===== src/rtl/i2s_apb_feeder.sv =====
// APB master that drains a small sample FIFO into an I2S transceiver TX data register and
// injects one-shot control-word writes ahead of data. Optional counters: I2S_FEEDER_STATS_EN.
module i2s_apb_feeder #(
  parameter logic [31:0] BASE_ADDR  = 32'h0,
  parameter logic [31:0] CTRL_OFS   = 32'h0,
  parameter logic [31:0] TXDATA_OFS = 32'h4,
  parameter int          FIFO_DEPTH = 8
) (
  input  logic                        pclk,
  input  logic                        preset,
  input  logic                        s_valid,
  output logic                        s_ready,
  input  logic [31:0]                 s_data,
  input  logic                        cfg_start,
  input  logic [31:0]                 cfg_word,
  output logic                        cfg_busy,
  input  logic                        tx_full,
  output logic                        psel,
  output logic                        penable,
  output logic                        pwrite,
  output logic [31:0]                 paddr,
  output logic [31:0]                 pwdata,
  output logic [$clog2(FIFO_DEPTH):0] fifo_level
`ifdef I2S_FEEDER_STATS_EN
  ,
  output logic [15:0]                 stat_words,
  output logic [15:0]                 stat_stall
`endif
);

  localparam int AW = $clog2(FIFO_DEPTH);
  localparam int LW = AW + 1;
  localparam logic [31:0] CTRL_ADDR   = BASE_ADDR + CTRL_OFS;
  localparam logic [31:0] TXDATA_ADDR = BASE_ADDR + TXDATA_OFS;

  typedef enum logic [1:0] {
    IDLE   = 2'd0,
    SETUP  = 2'd1,
    ACCESS = 2'd2
  } state_t;

  state_t state_q, state_d;

  logic [31:0]   mem [FIFO_DEPTH];
  logic [AW-1:0] wr_ptr, rd_ptr;
  logic [LW-1:0] count;
  logic          fifo_full, fifo_empty;
  logic          push, pop;

  logic          cfg_pend;
  logic [31:0]   cfg_word_q;
  logic          cfg_accept;
  logic          cur_cfg;
  logic          sel_cfg, sel_data;

  assign fifo_full  = (count == LW'(FIFO_DEPTH));
  assign fifo_empty = (count == '0);
  assign s_ready    = !fifo_full;
  assign fifo_level = count;
  assign push       = s_valid && !fifo_full;
  assign pop        = sel_data;

  assign cfg_accept = cfg_start && !cfg_busy;

  assign psel    = (state_q != IDLE);
  assign penable = (state_q == ACCESS);
  assign pwrite  = psel;

  // Next transfer is chosen only from IDLE or on the last cycle of ACCESS.
  always_comb begin
    state_d  = state_q;
    sel_cfg  = 1'b0;
    sel_data = 1'b0;
    case (state_q)
      SETUP: state_d = ACCESS;
      IDLE, ACCESS: begin
        if (cfg_pend) begin
          state_d = SETUP;
          sel_cfg = 1'b1;
        end else if (!fifo_empty && !tx_full) begin
          state_d  = SETUP;
          sel_data = 1'b1;
        end else begin
          state_d = IDLE;
        end
      end
      default: state_d = IDLE;
    endcase
  end

  always_ff @(posedge pclk or negedge preset) begin
    if (!preset) begin
      state_q <= IDLE;
      cur_cfg <= 1'b0;
      paddr   <= '0;
      pwdata  <= '0;
    end else begin
      state_q <= state_d;
      if (sel_cfg) begin
        cur_cfg <= 1'b1;
        paddr   <= CTRL_ADDR;
        pwdata  <= cfg_word_q;
      end else if (sel_data) begin
        cur_cfg <= 1'b0;
        paddr   <= TXDATA_ADDR;
        pwdata  <= mem[rd_ptr];
      end
    end
  end

  // cfg_busy covers both the pending and the in-flight control write.
  always_ff @(posedge pclk or negedge preset) begin
    if (!preset) begin
      cfg_pend <= 1'b0;
      cfg_busy <= 1'b0;
    end else begin
      if (cfg_accept) begin
        cfg_pend <= 1'b1;
      end else if (sel_cfg) begin
        cfg_pend <= 1'b0;
      end
      if (cfg_accept) begin
        cfg_busy <= 1'b1;
      end else if (state_q == ACCESS && cur_cfg) begin
        cfg_busy <= 1'b0;
      end
    end
  end

  always_ff @(posedge pclk) begin
    if (cfg_accept) begin
      cfg_word_q <= cfg_word;
    end
    if (push) begin
      mem[wr_ptr] <= s_data;
    end
  end

  always_ff @(posedge pclk or negedge preset) begin
    if (!preset) begin
      wr_ptr <= '0;
      rd_ptr <= '0;
      count  <= '0;
    end else begin
      if (push) begin
        wr_ptr <= wr_ptr + AW'(1);
      end
      if (pop) begin
        rd_ptr <= rd_ptr + AW'(1);
      end
      case ({push, pop})
        2'b10:   count <= count + LW'(1);
        2'b01:   count <= count - LW'(1);
        default: count <= count;
      endcase
    end
  end

`ifdef I2S_FEEDER_STATS_EN
  logic stall_now;
  assign stall_now = (state_q == IDLE) && !fifo_empty && tx_full;

  always_ff @(posedge pclk or negedge preset) begin
    if (!preset) begin
      stat_words <= '0;
      stat_stall <= '0;
    end else begin
      if (state_q == ACCESS && !cur_cfg) begin
        stat_words <= stat_words + 16'd1;
      end
      if (stall_now && stat_stall != 16'hFFFF) begin
        stat_stall <= stat_stall + 16'd1;
      end
    end
  end
`endif

endmodule

===== config.mk =====
export PLATFORM = asap7
export DESIGN_NAME = i2s_apb_feeder
export DESIGN_NICKNAME = d
export VERILOG_FILES = /design/src/rtl/i2s_apb_feeder.sv
export SDC_FILE = /design/constraint.sdc
export NUM_CORES = 1
export LEC_CHECK = 0
export BUFFER_PORTS_ARGS = -buffer_cell BUFx4_ASAP7_75t_R
export CAP_MARGIN = 10
export CORE_MARGIN = 1.5
export CORE_UTILIZATION = 40
export CORNER = BC
export CTS_BUF_LIST = BUFx8_ASAP7_75t_R
export CTS_CLUSTER_SIZE = 30
export DETAILED_ROUTE_END_ITERATION = 16
export GPL_TIMING_DRIVEN = 0
export SYNTH_ARGS = -nofsm -noshare
export SYNTH_HDL_FRONTEND = slang
export SYNTH_SLANG_ARGS = --single-unit

===== constraint.sdc =====
# times in ps, capacitances in fF
create_clock -name pclk -period 340 [get_ports pclk]
set_input_delay 0 -clock pclk [delete_from_list [all_inputs] [get_ports pclk]]
set_output_delay 0 -clock pclk [all_outputs]
set_load 5 [all_outputs]

==> results by group, run 1 <==
Global route
  • Vias in the first global route: 15097
  • Remaining global-route overflow: 0
  • First-pass GRT wire length: 8.565 mm
  • Gr usage total: 9.729%
  • Largest net degree at the start of global routing: 49

Timing
  • Rel. slew slack: 41.22%
  • Tightest hold margin: -1.176 ps
  • Post-Route Setup TNS: 0 ps
  • RSZ-0062 raised after global routing: false
  • Hold Vio Cnt, Final: 4
  • Setup violators final: 0
  • Skew final: 4.686 ps
  • Worst Max-Slew Pin Slew: 188.1 ps
  • Tmin final: 242.2 ps
  • Final period utilization: 71.25%
  • Fmax: 4.128 GHz
  • Final count of pins violating max slew: 0

Clock network
  • H-tree levels: 2
  • Root Buffer: BUFx8
  • Setup Fix Bufs, Post-CTS: 0
  • Worst-Skew Late Latency: 65 ps
  • CTS buffer count: 41
  • Sink Count: 336
  • Clock tree buffer depth: 3
  • Clock transition at path regs: 12 ps
  • TritonCTS clock tree: built

Drt
  • Remaining DRCs: 0
  • Drt initial violations: 343
  • Post-route ant nets: 0
  • M2 WL: 2.413 mm
  • Vias per Instance: 6.868
  • WL M4: 488 um
  • Pre-Repair DR Iteration Count: 4
  • Routed wl M3: 2.623 mm
  • Wire length per cell: 2.434 um
  • Vias: 16105
  • WL final: 5.708 mm

Setup path
  • CP endpoint: fifo_level[2]
  • Startpoint types: register
  • Setup CP Type: register to register
  • Crit-path max FO: 10
  • Worst EP arrival: 295 ps
  • Flop2flop setup slack: 98 ps
  • Reg2Reg Depth: 8
  • Start of the worst register-to-register path: fifo_level[2]
  • R2R Path End: fifo_level[2]
  • Worst setup startpoint: fifo_level[2]
  • Critical Path RT: 392 ps
  • Worst Setup End Kind: register

Synth
  • Largest area contributor in the netlist: DFFHQNx1
  • #FFs+latches synth: 336
  • Cells after synthesis: 1579
  • Synth area leaders: DFFHQNx1 (38%), AO21x1 (13%), NOR2x1 (12%)
  • Synth top area share: 38.36%
  • Distinct cells, synth: 32
  • Synth cell count leaders: AO21x1 (335), NOR2x1 (293), DFFHQNx1 (288)
  • Most common cell in the netlist: AO21x1
  • Sequential area share after synthesis: 46.68%
  • Syn_area_per_cell: 0.1386 um2
  • Synth Warn #: 1
  • Cell area after synthesis: 218.9 um2
  • Synth Flop Type: DFFHQNx1
  • FFs w/ async S/R, synth: 14.29%

Outcome
  • Outcome: complete, but fails checks
  • Failing checks: negative hold slack

Floorplanning
  • Core ar.: 541.7 um2
  • I/O Pins: 142
  • Die Wd: 26.39 um
  • DIE HEIGHT: 26.39 um
  • FP Rows: 86
  • Die ar.: 696.6 um2
  • Initial Util: 40.41%

Placed design
  • Gpl congestion: 0.5828
  • Port Buffers: 110
  • Final HPWL DP: 3.824 mm

Final layout
  • Antenna cell count: 0
  • Share of layout cells above drive strength 1: 42.15%
  • P&R area growth vs syn: 24.63%
  • Fin nets: 2212
  • Final core utilization: 50.37%

Power and ir drop
  • P per Cell Area: 33530 mW/mm2
  • Worst vdd ir: 6313 uV
  • Leakage: 0.1628 uW

Min path
  • Worst Hold Class: input port to async pin

Flow run
  • Maxcap violations: 0
==> cell usage in the layout (no fill, tap or decap), types with 51 or more instances in the layout <==
cell type	netlist	final
AO21x2	84	84
AO22x1	64	64
BUFx4	0	110
AND2x2	134	134
BUFx8	0	51
NOR2x1	293	293
BUFx2	97	430
DFFHQNx1	288	288
AO21x1	335	335
INVx1	46	63
==> worst max-delay path, cell delays in order (launching register included) <==
cell	delay, ps
DFFASRHQNx1	57
AND4x1	33
OR3x1	19
BUFx3	23
NOR2x2	14
FAx1	21
NOR2x1	13
AO32x1	25
XNOR2x2	21
==> report_power, final <==
group,total [uW],internal [uW],switching [uW]
clock network,1240,691,551
logic,4440,2480,1950
registers,3470,2920,546
==> registers in the layout (all words and copies together) (netlist names) <==
name        flops
cfg_pend        1
mem           256
fifo_level      4
cur_cfg         1
cfg_word_q     32
rd_ptr          3
cfg_busy        1
state_q         2
wr_ptr          3
paddr           1
pwdata         32
==> metal layers <==
layer	vias to the layer above	share of wire (%)	global-route usage, %
M2	8817	42	23.56
M3	848	46	18.98
M7	-	0	0
M6	0	0	0
M4	150	8.5	2.603
M1	6290	-	-
M5	0	3.2	2.321
==> how the worst min path moves through the flow <==
| stage | endpoint | slack, ps | start | depth (start not counted) |
|---|---|---|---|---|
| 6_report | pwdata[18] | -1 | preset | 4 |
| 5_1_grt | mem[6][5] | 2 | s_data[5] | 5 |
| 4_1_cts | mem[0][5] | 0.1 | s_data[5] | 5 |
| 3_5_place_dp | pwdata[18] | 17 | preset | 1 |
| 3_3_place_gp | pwdata[18] | 17 | preset | 1 |
| 2_1_floorplan | cfg_busy | -17 | preset | 0 |
==> kinds of logic (layout without fill, tap and decap cells) <==
family	after synthesis	after routing	share of synthesized area [%]
AOI/OAI and AO/OA	525	525	23.78
xor gates and xnor gates	7	7	0.5129
adders and majority gates	1	1	0.09325
other	2	79	0.03996
and+or+nand+nor	514	514	20.75
buffers and inverters	194	711	8.146
DFF	336	336	46.68
==> layout make-up <==
| class | count | area [um2] |
|---|---|---|
| buffer | 148 | 15.82 |
| clock buffer | 51 | 8.923 |
| clock inverter | 23 | 1.108 |
| fill | 2851 | 268.9 |
| inverter | 46 | 2.012 |
| multi-input combinational | 1047 | 98.81 |
| sequential | 336 | 102.2 |
| tap | 172 | 5.016 |
| tie | 79 | 3.455 |
| timing repair buffer | 443 | 35.50 |
==> timing repair <==
item / CTS / global route
setup endpoints to repair: 0 / 0
endpoints found under the hold margin: 350 / 0
gates resized for setup: 0 / 0
hold buffers: 333 / 0
==> stage by stage <==
step / instance area, um2 / power (uW) / hold slack [ps] / setup WS (ps) / instances
5_1_grt: 272.8 / 9434 / 1.790 / 91.63 / 2345
2_1_floorplan: 222.3 / 6958 / -16.90 / 114.3 / 1656
6_report: 272.8 / 9147 / -1.176 / 97.76 / 2345
3_5_place_dp: 238.5 / 7674 / 17.38 / 102.3 / 1938
3_3_place_gp: 238.5 / 7653 / 17.26 / 103.2 / 1938
4_1_cts: 272.8 / 9151 / 0.1320 / 99.63 / 2345
Power figures use the tool's default switching activity.
==> run 2: changes to the inputs <==
- clock period: 340 -> 230 ps (I/O delays scaled with it)
==> run 2 against run 1 <==
Net effect:
- the flow still finishes with violations (negative hold slack)
- final cell count is 0.43% higher
- count of clock-buffer cells in the layout did not move
- critical path depth grew 1
- sequential power up 47%
- via count increased by 0.40%
- largest power group unchanged
- highest routed layer unchanged
==> results by group, run 2 (synthesized netlist as in run 1, its figures left out) <==
Floorplanning
  • Die ar.: 696.6 um2 (unchanged)
  • I/O Pins: 142 (unchanged)
  • Die Wd: 26.39 um (unchanged)
  • Core ar.: 541.7 um2 (unchanged)
  • DIE HEIGHT: 26.39 um (unchanged)
  • Initial Util: 40.41% (unchanged)
  • FP Rows: 86 (unchanged)

Global route
  • First-pass GRT wire length: 8.577 mm (+0.14%)
  • M2 Resource Use GR: 23.59% (+0.030 points)
  • Gr usage total: 9.740% (+0.011 points)
  • GR Util M3: 19.00% (+0.021 points)
  • Vias in the first global route: 15138 (+0.27%)
  • Largest net degree at the start of global routing: 49 (unchanged)
  • Remaining global-route overflow: 0 (unchanged)
  • Grt peak-use layer: M2
  • GR Layer Usage M4: 2.603% (unchanged)

Timing
  • Skew final: 5.132 ps (+0.4455 ps)
  • Final period utilization: 97.88% (+27 points)
  • Hold Vio Cnt, Final: 3 (-1)
  • Tightest hold margin: -0.4616 ps (+0.7149 ps)
  • Final count of pins violating max slew: 0 (unchanged)
  • RSZ-0062 raised after global routing: false
  • Fmax: 4.442 GHz (+7.6%)
  • Rel. slew slack: 42.23% (+1.0 points)
  • Tmin final: 225.1 ps (-17.13 ps)
  • Worst Max-Slew Pin Slew: 184.8 ps (-3.238 ps)
  • Setup violators final: 0 (unchanged)

Final layout
  • Biggest register: mem
  • Antenna cell count: 0 (unchanged)
  • Multi-input gate area: 98.81 um2 (unchanged)
  • Fin nets: 2222 (+0.45%)
  • Max reg flops: 256 (unchanged)
  • P&R area growth vs syn: 25.16%
  • Share of layout cells above drive strength 1: 42.42% (+0.26 points)
  • Fin cells: 2355 (+0.43%)
  • Final core utilization: 50.58% (+0.21 points)
  • Most frequent cells in the layout: BUFx2 (425), AO21x1 (335), NOR2x1 (293)
  • Most common cell after layout, fill and taps aside: BUFx2
  • Top Registers: mem (256), cfg_word_q (32), pwdata (32)
  • Filler cells: 2846 (-0.18%)
  • Register area: 102.2 um2 (unchanged)

Setup path
  • Startpoint types: register
  • Worst EP arrival: 276 ps (-18 ps)
  • Worst Setup End Kind: register
  • Critical Path RT: 281 ps (-111 ps)
  • Crit-path max FO: 6 (-4)
  • Setup CP Type: register to register
  • Flop2flop setup slack: 5 ps (-93 ps)

Outcome
  • Outcome: complete, but fails checks
  • Failing checks: negative hold slack

Clock network
  • TritonCTS clock tree: built
  • Clock tree buffer depth: 3 (unchanged)
  • Worst-Skew Late Latency: 66 ps (about the same)
  • Sink Count: 336 (unchanged)
  • Clock transition at path regs: 12 ps (about the same)
  • Root Buffer: BUFx8
  • H-tree levels: 2 (unchanged)
  • CTS buffer count: 41 (unchanged)

Drt
  • Remaining DRCs: 0 (unchanged)
  • Vias: 16170 (+0.40%)
  • Pre-Repair DR Iteration Count: 4 (unchanged)
  • Vias per Instance: 6.866 (about the same)
  • WL final: 5.726 mm (+0.32%)
  • Drt initial violations: 328 (-4.4%)
  • Wire length per cell: 2.431 um (-0.11%)
  • Post-route ant nets: 0 (unchanged)

Placed design
  • Final HPWL DP: 3.824 mm (unchanged)
  • Port Buffers: 110 (unchanged)
  • Placed cells: 1938 (unchanged)
  • Gpl congestion: 0.5828 (unchanged)

Power and ir drop
  • P per Cell Area: 49590 mW/mm2 (+48%)
  • Worst vdd ir: 9434 uV (+49%)
  • Leakage: 0.1638 uW (+0.63%)

Flow run
  • Maxcap violations: 0 (unchanged)

Min path
  • Worst Hold Class: input port to async pin
## run 2: per-layer routing
metal	routed length (um)	up-vias
M2	2393	8820
M6	0	0
M1	-	6310
M4	512	150
M5	181	0
M7	0	-
M3	2638	890
## run 2: final timing paths
check / start / end / cells past startpoint
setup / recovery: fifo_level[0] / fifo_level[2] / 9
hold / removal: preset / pwdata[18] / 4
setup reg to reg: fifo_level[0] / fifo_level[2] / 9
hold reg to reg: cfg_word_q[26] / pwdata[26] / 2
max in group asynchronous: preset / pwdata[7] / 4
min in group pclk: s_data[5] / mem[6][5] / 5
## run 2: power breakdown
part	switching [uW]	internal, uW	total [uW]
Combinational	2930	3720	6650
Sequential	780	4320	5100
Clock	816	1020	1840
## run 2: area by class of cell
cell class	instances	area share [%]
sequential	336	37.29
clock inverter	23	0.4044
buffer	148	5.838
inverter	46	0.7344
multi-input combinational	1047	36.07
tie	79	1.261
tap	172	1.831
clock buffer	51	3.257
timing repair buffer	453	13.31
## run 2: stage by stage
step | worst slack [ps] | total power (uW) | instance area (um2) | TNS, ps
2_1_floorplan | 4.259 | 10290 | 222.3 | 0
3_3_place_gp | -6.764 | 11310 | 238.5 | -58.25
3_5_place_dp | -7.743 | 11340 | 238.5 | -65.67
4_1_cts | 1.659 | 13560 | 273.4 | 0
5_1_grt | 1.058 | 14010 | 274.0 | 0
6_report | 4.886 | 13590 | 274.0 | 0
## run 2: repair_timing
| action | 4_1_cts | 5_1_grt |
|---|---|---|
| cloned | 0 | 1 |
| pin swaps | 0 | 1 |
| setup buffers | 6 | 3 |
| endpoints found under the hold margin | 350 | 0 |
| hold buffers | 333 | 0 |
| endpoints found under the setup margin | 24 | 37 |
| gates resized for setup | 1 | 7 |
## run 2: worst max-delay path: stages, from the launching register on
cell and delay (ps):
DFFASRHQNx1 43, BUFx3 20, NAND3x2 16, OA21x2 27
BUFx6f 16, NOR2x2 8, FAx1 22, NOR2x1 13
AO32x1 25, XNOR2x2 21
